**src/rtl/case_conv_fifo.sv**
```systemverilog
// ASCII case converter feeding a DEPTH-entry FIFO with a registered valid/ready output stage.
// Bytes are converted on write, so each keeps the mode that was selected when it arrived.
module case_conv_fifo #(
    parameter int DEPTH = 16,
    parameter int PTR_W = $clog2(DEPTH)
) (
    input  logic             i_clk,
    input  logic             i_rst_n,
    input  logic [7:0]       i_data,
    input  logic             i_valid,
    input  logic [1:0]       i_mode,
    output logic [7:0]       o_data,
    output logic             o_valid,
    input  logic             i_ready,
    output logic [PTR_W:0]   o_count,
    output logic             o_overflow,
    input  logic             i_clr_ovf
);

    localparam logic [1:0] MODE_PASS   = 2'b00;
    localparam logic [1:0] MODE_TOGGLE = 2'b01;
    localparam logic [1:0] MODE_UPPER  = 2'b10;
    localparam logic [1:0] MODE_LOWER  = 2'b11;

    // Output handshake: a byte moves to the transmitter on any rising edge where
    // o_valid and i_ready are both 1; o_data is held stable while o_valid=1 and i_ready=0.

    logic [7:0]       mem [DEPTH];
    logic [PTR_W-1:0] wr_ptr;
    logic [PTR_W-1:0] rd_ptr;
    logic [7:0]       conv_data;
    logic             is_lower;
    logic             is_upper;
    logic             full;
    logic             wr_en;
    logic             drop;
    logic             load;

    always_comb begin
        is_lower  = (i_data >= 8'h61) && (i_data <= 8'h7A);
        is_upper  = (i_data >= 8'h41) && (i_data <= 8'h5A);
        conv_data = i_data;
        case (i_mode)
            MODE_PASS:   conv_data = i_data;
            MODE_TOGGLE: begin
                if (is_lower)      conv_data = i_data - 8'h20;
                else if (is_upper) conv_data = i_data + 8'h20;
            end
            MODE_UPPER:  if (is_lower) conv_data = i_data - 8'h20;
            MODE_LOWER:  if (is_upper) conv_data = i_data + 8'h20;
            default:     conv_data = i_data;
        endcase
    end

    // Fullness is judged on the pre-edge count, so a same-cycle pop never rescues a byte.
    assign full  = (o_count == (PTR_W+1)'(DEPTH));
    assign wr_en = i_valid && !full;
    assign drop  = i_valid && full;
    assign load  = (o_count != '0) && (!o_valid || i_ready);

    always_ff @(posedge i_clk) begin
        if (wr_en) mem[wr_ptr] <= conv_data;
    end

    always_ff @(posedge i_clk) begin
        if (!i_rst_n) begin
            wr_ptr     <= '0;
            rd_ptr     <= '0;
            o_count    <= '0;
            o_valid    <= 1'b0;
            o_data     <= 8'h00;
            o_overflow <= 1'b0;
        end else begin
            if (wr_en) wr_ptr <= wr_ptr + PTR_W'(1);

            if (load) begin
                o_data  <= mem[rd_ptr];
                o_valid <= 1'b1;
                rd_ptr  <= rd_ptr + PTR_W'(1);
            end else if (o_valid && i_ready) begin
                o_valid <= 1'b0;
            end

            case ({wr_en, load})
                2'b10:   o_count <= o_count + (PTR_W+1)'(1);
                2'b01:   o_count <= o_count - (PTR_W+1)'(1);
                default: o_count <= o_count;
            endcase

            if (drop)           o_overflow <= 1'b1;
            else if (i_clr_ovf) o_overflow <= 1'b0;
        end
    end

endmodule

```
**config.mk**
```make
export PLATFORM = ihp-sg13g2
export DESIGN_NAME = case_conv_fifo
export DESIGN_NICKNAME = d
export VERILOG_FILES = /design/src/rtl/case_conv_fifo.sv
export SDC_FILE = /design/constraint.sdc
export NUM_CORES = 1
export LEC_CHECK = 0
export ABC_AREA = 1
export ABC_CLOCK_PERIOD_IN_PS = 1290
export BUFFER_PORTS_ARGS = -buffer_cell sg13g2_buf_4
export CAP_MARGIN = 20
export CORE_MARGIN = 22
export CORE_UTILIZATION = 55
export CTS_BUF_LIST = sg13g2_buf_8
export CTS_CLUSTER_SIZE = 8
export DETAILED_ROUTE_END_ITERATION = 12
export PLACE_DENSITY = 0.75
export SLEW_MARGIN = 5
export SYNTH_ARGS = -nofsm -noshare
export SYNTH_HDL_FRONTEND = slang
export SYNTH_SLANG_ARGS = --single-unit
```
**constraint.sdc**
```tcl
create_clock -name i_clk -period 1.29 [get_ports i_clk]
set_input_delay 0.0645 -clock i_clk [delete_from_list [all_inputs] [get_ports i_clk]]
set_output_delay 0.0645 -clock i_clk [all_outputs]
set_load 0.1 [all_outputs]
```
; ---- After elaboration in Yosys (flattened, before gate mapping)
; Memory sizes are Yosys's and may differ from the RTL's. A register that Yosys moved wholly into a read port is not among the register bits.
; Cells that the tools add are included.
[totals]
output_inout_bits = 15
input_bits = 15
word_cells = 48
memories = 1
regBits = 15
ram_bits = 128
[mem_list]
columns = name, words, word_bits, rd, rd_clocked_by_memory_dff, wr, line_no
row1 = mem, 16, 8, 1, 1, 1, 28  ; logic [7:0] mem [DEPTH];
[op_classes]
reduce_logical = 15
add_sub_neg = 6
mux = 11
n_eq_ne = 6
order_cmp = 4
[op_table]
columns = cell, count
row1 = case mux 8 bit (4 select lines), 1
row2 = two-way mux 8 bit, 3
row3 = "greater-or-equal comparator 8 x 7 -> 1 bit, second input constant", 2
row4 = "<= comparator 8 x 7 -> 1 bit, second input constant", 2
row5 = case mux 5 bit (2 select lines), 1
row6 = "adder 4 x 1 -> 4 bit, second input constant", 2
row7 = "adder 8 x 6 -> 8 bit, second input constant", 1
row8 = "subtractor 8 x 6 -> 8 bit, second input constant", 1
row9 = "== test 2 bit, second input constant", 3
row10 = logical AND 1 bit, 6
row11 = two-way mux 1 bit, 6
row12 = nonzero test 2 bit, 3
row13 = "adder 5 x 1 -> 5 bit, second input constant", 1
row14 = "== test 5 bit, second input constant", 1
row15 = nonzero test 5 bit, 1
row16 = "subtractor 5 x 1 -> 5 bit, second input constant", 1
row17 = "== test 2 x 1 -> 1 bit, second input constant", 2
row18 = zero test 1 bit, 3
row19 = zero test 2 bit, 1
row20 = logical OR 1 bit, 1

; ---- Depth between registers and ports, before layout
; Gate-level depths: netlist (run 1).
[logic_depth]
depth_word = 5
mapped_depth = 13
ltp_nobuf = 11

; ---- Worst setup path after synthesis (run 1)
; No wires, ideal clock.
[synth_path]
path_kind = flip-flop to flip-flop
start = register o_count[0]
end = memory mem[10][5]
t_required_ns = 1.156
path_stages_with_launch = 11
setup_slack_ns = -0.275
arrival_time_ns = 1.431
setup_ns = 0.134
path_buffers = 2
period_less_slack_ns = 1.565
path_cell_list = dfrbpq_1 > buf_16 > nor2_2 > nand3_1 > nand2_2 > inv_4 > nand2_2 > nor2_2 > nand2_2 > buf_8 > o21ai_1
[synth_between]
elab_chain_len = 5
[synth_lines]
columns = item, line_no
row1 = from (decl), 15  ; output logic [PTR_W:0] o_count,
row2 = from (signal assigned), 85  ; 2'b10: o_count <= o_count + (PTR_W+1)'(1);
row3 = from (signal assigned), 86  ; 2'b01: o_count <= o_count - (PTR_W+1)'(1);
row4 = from (signal assigned), 87  ; default: o_count <= o_count;
row5 = == test 5 bit, 56  ; assign full = (o_count == (PTR_W+1)'(DEPTH));
row6 = zero test 1 bit, 57  ; assign wr_en = i_valid && !full;
row7 = logical AND 1 bit, 57
row8 = two-way mux 1 bit, 62  ; if (wr_en) mem[wr_ptr] <= conv_data;
row9 = two-way mux 1 bit (implied by the code), 62
row10 = to (decl), 28
; Every way passes these cells.

==> impl_metrics.json, run 1 <==
{
  "run_status": "finished with violations",
  "violations": "max-fanout violations",
  "hold_path_end": "o_valid",
  "n_antenna_cell": 0,
  "routed_wl_mm": 26.93,
  "numPortBuffers": 29,
  "hpwl_mm": 20.29,
  "first_pass_iters": 5,
  "cts_htree_levels": 5,
  "drive_gt1_share_pct": 16.18,
  "fin_skew_ns": 0.006092,
  "ys_types": 31,
  "switching_power_uw": 3707,
  "dieArea_um2": 39550,
  "cts_root_buf": "buf_8",
  "max-cap-violations": 0,
  "fp.dieW_um": 198.9,
  "grtUsageTotal_pct": 9.167,
  "ys_seq_elements": 151,
  "fmax_mhz": 805.4,
  "pwr-share-comb_pct": 21.2,
  "r2r_setup_slack_ns": 0.05,
  "worst_setup_path_end_kind": "flop",
  "syn-mean-instance-area_um2": 16.68,
  "min_period_ns": 1.242,
  "num_rows": 40,
  "fanout_violations": 1,
  "placed_cell_area_um2": 14990,
  "power_density_nw_per_um2": 892.2,
  "yosysWarnings": 1,
  "core_area_um2": 23370,
  "setup-violations-final": 0,
  "route.detailed.wl_per_inst_um": 24.48,
  "syn_area_um2": 13190,
  "vias_per_cell": 5.670,
  "crit_arrival_ns": 1.42,
  "path_class": "reg -> reg",
  "grt.overflow.total": 0,
  "clock_path_buffers": 3,
  "cellLeakagePower_uw": 0.5374,
  "first_global_vias": 6339,
  "critPathMaxFanout": 8,
  "relSlewSlack_pct": 89.41,
  "finalSetupTns_ns": 0,
  "cts.clk_slew.worst_paths_ns": 0.03,
  "drv_slew": 0,
  "num_io_pins": 30,
  "syn_to_final_growth_pct": 24.88,
  "syn_inst": 791,
  "final_area_um2": 16470,
  "n_tap_cell": 0,
  "tightest_slew_ns": 0.2655,
  "finalCritPeriodShare_pct": 96.25,
  "cts.sinks": 151,
  "p_total_uw": 14700,
  "synth.yosys.seq_area_share_pct": 56.08,
  "cp_slowest_cell": "dfrbpq_1",
  "holdPathStages": 3,
  "num_vias": 6237,
  "path_cells": "inv_1 > buf_1 > buf_2 > o21ai_1 > o21ai_1 > a21oi_1 > nor2_1 > a21oi_2 > a21oi_1",
  "drt_iter0_drc": 361,
  "dieHeight_um": 198.9,
  "seqPwrFrac_pct": 49.8,
  "tritoncts": "built",
  "reg2reg_to": "o_data[4]",
  "rsz0062_at_grt": "true",
  "finalHoldViolCount": 0,
  "crit_required_ns": 1.47,
  "drc": 0,
  "gp_congestion": 0.5115,
  "swShare_pct": 25.22,
  "worstHoldStart": "i_ready",
  "grt_pass1_wl_mm": 41.25,
  "internal_power_uw": 10990,
  "grt_max_degree": 17,
  "min_path_type": "in -> reg",
  "insertion_delay_ns": 0.30,
  "critPathLaunchType": "flop",
  "max_stage_delay_ns": 0.18,
  "fill_cells": 1084,
  "stdcell_count": 1100,
  "r2r-start": "rd_ptr[1]",
  "cts_made_buffers": 49,
  "initial_core_util_pct": 56.44,
  "dp.cells": 1024,
  "detail-route-antenna-nets": 0,
  "fin_nets": 1108,
  "antenna_found_initial": 0,
  "pwr-share-clk_pct": 29.0,
  "ff2ff_path_depth": 9,
  "peakVddDrop_v": 0.01393
}
==> synth_stat cells <==
cell type    n  area [um2]
nor2_1      23       166.9
nand2b_1    42       381.0
xnor2_1      3       43.55
a21o_1       1       12.70
nor2_2      11       119.8
nor2b_1      9       81.65
inv_8        1       18.14
xor2_1       2       29.03
buf_1       26       188.7
a221oi_1    12       174.2
nor3_2       1       16.33
nand2_1    153        1110
buf_16       1       45.36
a21oi_1     35       317.5
buf_2        5       45.36
nor3_1       8       72.58
o21ai_1    164        1488
a21oi_2      2       29.03
buf_4        9       130.6
a22oi_1      9       97.64
and2_1       3       27.22
inv_1       23       125.2
inv_4        3       32.66
nand4_1      1       10.89
inv_2        3       21.77
nand3_1     55       499.0
dfrbpq_1   151        7397
tiehi        1       7.258
buf_8       10       235.9
nor2b_2      2       25.40
nand2_2     22       239.5
==> sequential cells by signal (all words and copies together), names as in the netlist <==
name and cells:
o_count 5, wr_ptr 4, o_overflow 1, o_data 8
rd_ptr 4, o_valid 1, mem 128
==> worst max-delay path: cells and delay by family, from the launching register on <==
| kind | cells | cell delay (ns) |
|---|---|---|
| AOI/OAI and AO/OA | 5 | 0.47 |
| and+or+nand+nor | 1 | 0.09 |
| buffers and inverters | 3 | 0.37 |
| DFF | 1 | 0.18 |
==> power by group through the flow <==
stage | logic (uW) | clock network, uW | registers, uW
floorplan | 1610 | 0 | 7780
global placement | 2900 | 0 | 7360
detailed placement | 2950 | 0 | 7360
CTS | 2980 | 4270 | 7320
global route | 3380 | 4470 | 7360
finish | 3120 | 4260 | 7310
==> worst max path at each step <==
| stage | startpoint | end | slack [ns] |
|---|---|---|---|
| after floorplan | o_count[0] | mem[10][5] | -0.06 |
| after global placement | rd_ptr[0] | o_data[0] | 0.001 |
| after detailed placement | rd_ptr[0] | o_data[0] | -0.03 |
| after CTS | rd_ptr[0] | o_data[0] | 0.002 |
| after global routing | rd_ptr[1] | o_data[4] | -0.07 |
| final | rd_ptr[1] | o_data[4] | 0.05 |
==> layout by cell type (no fill, tap or decap) <==
cell type,n
o21ai_1,164
nand3_1,55
tiehi,151
inv_1,30
nor2b_1,8
nor2_1,23
a22oi_1,9
a221oi_1,12
inv_4,4
a21oi_2,3
nand2b_1,42
nor2b_2,3
a21o_1,1
and2_1,3
a21oi_1,34
nand4_1,1
inv_8,1
buf_2,30
nor3_2,2
xor2_1,2
nor3_1,7
nor2_2,11
dfrbpq_1,144
buf_4,34
inv_2,4
xnor2_1,3
nand2_2,22
buf_1,73
dlygate4sd3_1,7
nand2_1,153
buf_8,57
dfrbpq_2,7
==> per-layer routing <==
layer	up-vias	global-route usage [%]	wire length (um)
Metal3	181	14.54	11820
Metal4	0	0.3052	1237
Metal1	3260	-	-
Metal2	2796	22.78	13870
Metal5	-	0	0
==> cells by family (layout without fill, tap and decap cells) <==
family | count (synthesis) | after routing | share of synthesized area [%]
AO/OA/AOI/OAI | 223 | 223 | 16.06
XOR/XNOR | 5 | 5 | 0.5502
buffers and inverters | 81 | 240 | 6.396
flip-flops | 151 | 151 | 56.08
other | 1 | 151 | 0.05502
AND/OR/NAND/NOR | 330 | 330 | 20.85
==> area by class of cell <==
type,count,area [um2],share of cell area (%)
clock buffers,49,1156,7.016
clock inverters,9,48.99,0.2974
inverters,30,205.0,1.245
multi-input cells,558,4959,30.10
flip-flops and latches,151,7410,44.98
tie cells,151,1096,6.653
repair buffers,152,1598,9.704
==> what timing repair did <==
action | CTS | global route
resized for setup | 2 | 19
setup buffers | 0 | 12
endpoints found under the hold margin | 17 | 0
setup endpoints to repair | 1 | 78
pin swaps | 0 | 6
hold buffers | 7 | 0
==> metrics by stage <==
stage	hold slack (ns)	utilization [%]	setup slack (ns)
after floorplan	0.1734	-	-0.05986
after global placement	0.2439	64.14	0.001460
after detailed placement	0.2515	64.14	-0.03408
after CTS	0.001705	69.80	0.002294
after global routing	0.004313	70.49	-0.07361
final	0.009467	70.49	0.04838
(Power assumes the default switching activity.)
==> inputs of run 2 (changes only) <==
PLACE_DENSITY = 0.81   (was 0.75)
==> run 2 against run 1 <==
The flow still finishes with violations (max-fanout violations). Clock-buffer cell count stayed put. Total power is 0.29% higher. First-iteration DRC count up 19%. Clock power is essentially flat. Register-to-register slack got worse by 0.03 ns.
==> impl_metrics.json, run 2 (synthesis gave the netlist of run 1 again) <==
{
  "hold_slack_ns": 0.03848,
  "n_antenna_cell": 0,
  "holdPathStages": 3,
  "finalCritPeriodShare_pct": 98.33,
  "grt_pass1_wl_mm": 41.22,
  "final_common_cell": "o21ai_1",
  "n_tap_cell": 0,
  "detail-route-antenna-nets": 0,
  "regMostFlops": "mem",
  "num_rows": 40,
  "insertion_delay_ns": 0.30,
  "fmax_mhz": 788.3,
  "critPathLaunchType": "flop",
  "final_cell_mix": "o21ai_1, nand2_1, tiehi",
  "tritoncts": "built",
  "fin_nets": 1109,
  "fanout_violations": 1,
  "clock_path_buffers": 3,
  "fin_skew_ns": 0.007878,
  "relSlewSlack_pct": 90.12,
  "pwr-share-comb_pct": 21.3,
  "reg2reg_to": "o_count[1]",
  "core_area_um2": 23370,
  "largest_reg_flops": 128,
  "cts_made_buffers": 49,
  "drive_gt1_share_pct": 15.89,
  "initial_core_util_pct": 56.44,
  "cellLeakagePower_uw": 0.5339,
  "power_density_nw_per_um2": 895.0,
  "dieArea_um2": 39550,
  "rsz0062_at_grt": "true",
  "critPathMaxFanout": 5,
  "vias_per_cell": 5.828,
  "num_vias": 6417,
  "ff2ff_path_depth": 10,
  "grtUsageTotal_pct": 9.123,
  "max-cap-violations": 0,
  "stdcell_count": 1101,
  "tightest_slew_ns": 0.2477,
  "hold_path_end": "o_valid",
  "fin_util_pct": 70.47,
  "run_status": "finished with violations",
  "gp_congestion": 0.5194,
  "swShare_pct": 25.40,
  "cts_htree_levels": 5,
  "crit_required_ns": 1.46,
  "peakVddDrop_v": 0.02750,
  "fill_cells": 1094,
  "crit_arrival_ns": 1.44,
  "r2r-start": "o_count[1]",
  "fp.dieW_um": 198.9,
  "min_path_type": "in -> reg",
  "min_period_ns": 1.268,
  "drc": 0,
  "num_io_pins": 30,
  "switching_power_uw": 3744,
  "seqPwrFrac_pct": 49.6,
  "routed_wl_mm": 27.16,
  "worst_setup_path_end_kind": "flop",
  "cts.clk_slew.worst_paths_ns": 0.03,
  "r2r_setup_slack_ns": 0.02,
  "p_total_uw": 14740,
  "pwr-share-clk_pct": 29.0,
  "dp.cells": 1022,
  "dieHeight_um": 198.9,
  "numPortBuffers": 29,
  "timing.final.ws_setup_ns": 0.02151,
  "violations": "max-fanout violations",
  "cts.sinks": 151,
  "syn_to_final_growth_pct": 24.86,
  "hpwl_mm": 20.25,
  "setup-violations-final": 0,
  "grt.overflow.total": 0,
  "top_regs": "mem: 128 flops, o_data: 8 flops, o_count: 5 flops",
  "worstHoldStart": "i_ready",
  "cts_root_buf": "buf_8",
  "internal_power_uw": 11000,
  "antenna_found_initial": 0,
  "route.detailed.wl_per_inst_um": 24.67,
  "finalHoldViolCount": 0,
  "first_pass_iters": 5,
  "first_global_vias": 6202,
  "drv_slew": 0,
  "grt_max_degree": 17,
  "drt_iter0_drc": 428,
  "path_class": "reg -> reg",
  "preCtsSetupSlack_ns": -0.02465
}
==> run 2: changes by cell type in the layout (fill, tap and decap cells not counted), sizes merged <==
cell,delta
dlygate4sd3,+1
==> run 2: area by class of cell <==
type                    count  area (um2)  area share [%]
tie cells                 151        1096           6.654
clock inverters             9       48.99          0.2975
inverters                  30       201.4           1.223
multi-input cells         558        4953           30.08
clock buffers              49        1156           7.018
repair buffers            153        1602           9.728
flip-flops and latches    151        7412           45.00
==> run 2: what timing repair did <==
item | in CTS | in global routing
setup buffers | 0 | 13
hold buffers | 8 | 0
setup endpoints to repair | 5 | 59
resized for setup | 2 | 18
pin swaps | 0 | 7
endpoints found under the hold margin | 21 | 0
==> run 2: stage by stage <==
stage,setup TNS (ns),area [um2]
floorplan,-3.815,14330
global route,-0.2193,16470
CTS,0,16280
global placement,0,14940
finish,0,16470
detailed placement,-0.05251,14940
==> run 2: routing by layer <==
| metal | track usage (%) | vias up | wire length [um] |
|---|---|---|---|
| Metal1 | - | 3262 | - |
| Metal2 | 23.10 | 2893 | 13900 |
| Metal3 | 14.35 | 258 | 11660 |
| Metal4 | 0.03391 | 4 | 1589 |
| Metal5 | 0 | - | 12 |
==> run 2: worst max path at each step <==
stage / startpoint / end / slack [ns] / depth (start not counted)
after floorplan: o_count[0] / mem[10][5] / -0.06 / 10
after global placement: rd_ptr[1] / o_data[1] / 0.02 / 8
after detailed placement: rd_ptr[0] / o_data[7] / -0.02 / 8
after CTS: rd_ptr[0] / o_data[7] / 0.002 / 8
after global routing: o_count[3] / o_count[1] / -0.08 / 10
final: o_count[1] / o_count[1] / 0.02 / 10
==> run 2: power groups by stage <==
stage	clock network, uW	registers [uW]	logic (uW)
after floorplan	0	7780	1610
after global placement	0	7350	2870
after detailed placement	0	7350	2940
after CTS	4280	7310	2970
after global routing	4500	7350	3390
final	4280	7320	3150
==> run 2: worst max-delay path, stage by stage, from the launching register on <==
cell and delay, ns:
dfrbpq_2 0.20, nor2_2 0.08, nand3_1 0.13, nand2_2 0.09
buf_2 0.10, nand2_2 0.11, nor2_2 0.11, buf_1 0.10
nor2b_1 0.04, xnor2_1 0.09, a21oi_1 0.08
==> inputs of run 3 (changes only) <==
CORE_MARGIN = unset   (was 22)
==> run 3 against run 2 <==
The run still ends with max-fanout violations unresolved. Sequential power about the same. Largest cell class unchanged. Via count down 0.48%. Clock skew about the same. First-iteration DRC count up 12%. Utilization up 0.49 points. Cell area up 0.69%. Largest power group unchanged. Clock-buffer cell count unchanged.
==> impl_metrics.json, run 3 (synthesis gave the netlist of run 1 again) <==
{
  "run_status": "finished with violations",
  "violations": "max-fanout violations",
  "finalSetupTns_ns": 0,
  "register_area_um2": 7410,
  "worst_setup_path_end_kind": "flop",
  "largest_reg_flops": 128,
  "crit_arrival_ns": 1.39,
  "drt_iter0_drc": 480,
  "fmax_mhz": 810.1,
  "tightest_slew_ns": 0.2732,
  "holdPathStages": 3,
  "vias_per_cell": 5.758,
  "worstHoldStart": "i_ready",
  "cts_htree_levels": 5,
  "dieArea_um2": 36050,
  "grt.overflow.total": 0,
  "grt_pass1_wl_mm": 41.01,
  "dieHeight_um": 189.9,
  "drv_slew": 0,
  "hpwl_mm": 19.34,
  "syn_to_final_growth_pct": 25.72,
  "ff2ff_path_depth": 10,
  "cts.sinks": 151,
  "timing.final.ws_setup_ns": 0.05557,
  "r2r_setup_slack_ns": 0.06,
  "detail-route-antenna-nets": 0,
  "grt_max_degree": 17,
  "stdcell_count": 1109,
  "critPathMaxFanout": 6,
  "clock_path_buffers": 3,
  "hold_slack_ns": 0.03737,
  "drc": 0,
  "tritoncts": "built",
  "top_regs": "mem: 128 flops, o_data: 8 flops, o_count: 5 flops",
  "cts_root_buf": "buf_8",
  "fin_skew_ns": 0.007482,
  "n_tap_cell": 0,
  "fin_nets": 1117,
  "crit_required_ns": 1.45,
  "gp_congestion": 0.4900,
  "dp.cells": 1012,
  "fill_cells": 1097,
  "numPortBuffers": 29,
  "final_common_cell": "o21ai_1",
  "final_cell_mix": "o21ai_1, nand2_1, tiehi",
  "num_vias": 6386,
  "r2r-start": "o_count[1]",
  "cts_made_buffers": 49,
  "core_area_um2": 23370,
  "min_period_ns": 1.234,
  "power_density_nw_per_um2": 885.5,
  "drive_gt1_share_pct": 15.87,
  "fanout_violations": 1,
  "finalHoldViolCount": 0,
  "n_antenna_cell": 0,
  "cellLeakagePower_uw": 0.5286,
  "max-cap-violations": 0,
  "path_class": "reg -> reg",
  "max_stage_delay_ns": 0.20,
  "multiInputGateArea_um2": 4946,
  "cp_slowest_cell": "dfrbpq_2",
  "hold_path_end": "o_valid",
  "routed_wl_mm": 26.88,
  "finalCritPeriodShare_pct": 95.69,
  "first_global_vias": 6317,
  "min_path_type": "in -> reg",
  "route.detailed.wl_per_inst_um": 24.23,
  "first_pass_iters": 4,
  "regMostFlops": "mem",
  "preCtsSetupSlack_ns": 0.02925,
  "antenna_found_initial": 0,
  "path_cells": "nor2_2 > nand3_1 > nand2_2 > inv_4 > nand2_2 > nor2_2 > nand2_2 > buf_4 > buf_1 > o21ai_1",
  "initial_core_util_pct": 56.44,
  "cpMostUsedCell": "nand2_2",
  "fp.dieW_um": 189.9,
  "fin_util_pct": 70.96,
  "reg2reg_to": "mem[1][4]",
  "critPathLaunchType": "flop",
  "relSlewSlack_pct": 89.10,
  "num_rows": 40,
  "num_io_pins": 30,
  "grtUsageTotal_pct": 9.903,
  "setup-violations-final": 0,
  "insertion_delay_ns": 0.30,
  "peakVddDrop_v": 0.01435,
  "cts.clk_slew.worst_paths_ns": 0.03
}
run 3: stage by stage:
stage	area (um2)	power (uW)
final	16580	14680
after global routing	16580	15230
after CTS	16240	14560
after detailed placement	14940	10290
after global placement	14940	10230
after floorplan	14330	9387
run 3: worst max-delay path by stage:
stage	startpoint	endpoint	slack (ns)
after floorplan	o_count[0]	mem[10][5]	-0.06
after global placement	o_count[1]	rd_ptr[2]	0.04
after detailed placement	o_count[1]	rd_ptr[2]	0.03
after CTS	o_count[1]	rd_ptr[2]	0.002
after global routing	o_count[1]	mem[5][6]	-0.02
final	o_count[1]	mem[1][4]	0.06
run 3: final cells by class:
type,count,area share (%)
clock buffers,49,6.969
clock inverters,9,0.2954
inverters,30,1.236
multi-input cells,558,29.82
flip-flops and latches,151,44.68
tie cells,151,6.608
repair buffers,161,10.38
run 3: routing by layer:
layer / up-vias / wire length [um] / part of all wire (%) / global-route usage (%)
Metal5: - / 31 / 0.12 / 0
Metal4: 2 / 1382 / 5.1 / 0.3583
Metal3: 216 / 11720 / 44 / 15.93
Metal2: 2889 / 13750 / 51 / 24.23
Metal1: 3279 / - / - / -
run 3: critical path: cells and delay by family (launching register included):
kind,cells,cell delay [ns]
and+or+nand+nor,6,0.54
buffers and inverters,3,0.25
DFF,1,0.20
AOI/OAI and AO/OA,1,0.10
run 3: timing repair:
| item | in CTS | in global routing |
|---|---|---|
| setup buffers | 0 | 33 |
| hold buffers | 6 | 0 |
| setup endpoints to repair | 0 | 79 |
| hold endpoints to repair | 11 | 0 |
| gates resized for setup | 0 | 18 |
run 3: power by group:
part           switching (uW)  total (uW)  internal (uW)
logic                    2010        3110           1100
clock network            1470        4260           2800
registers                 233        7310           7070
total                    3710       14700          11000
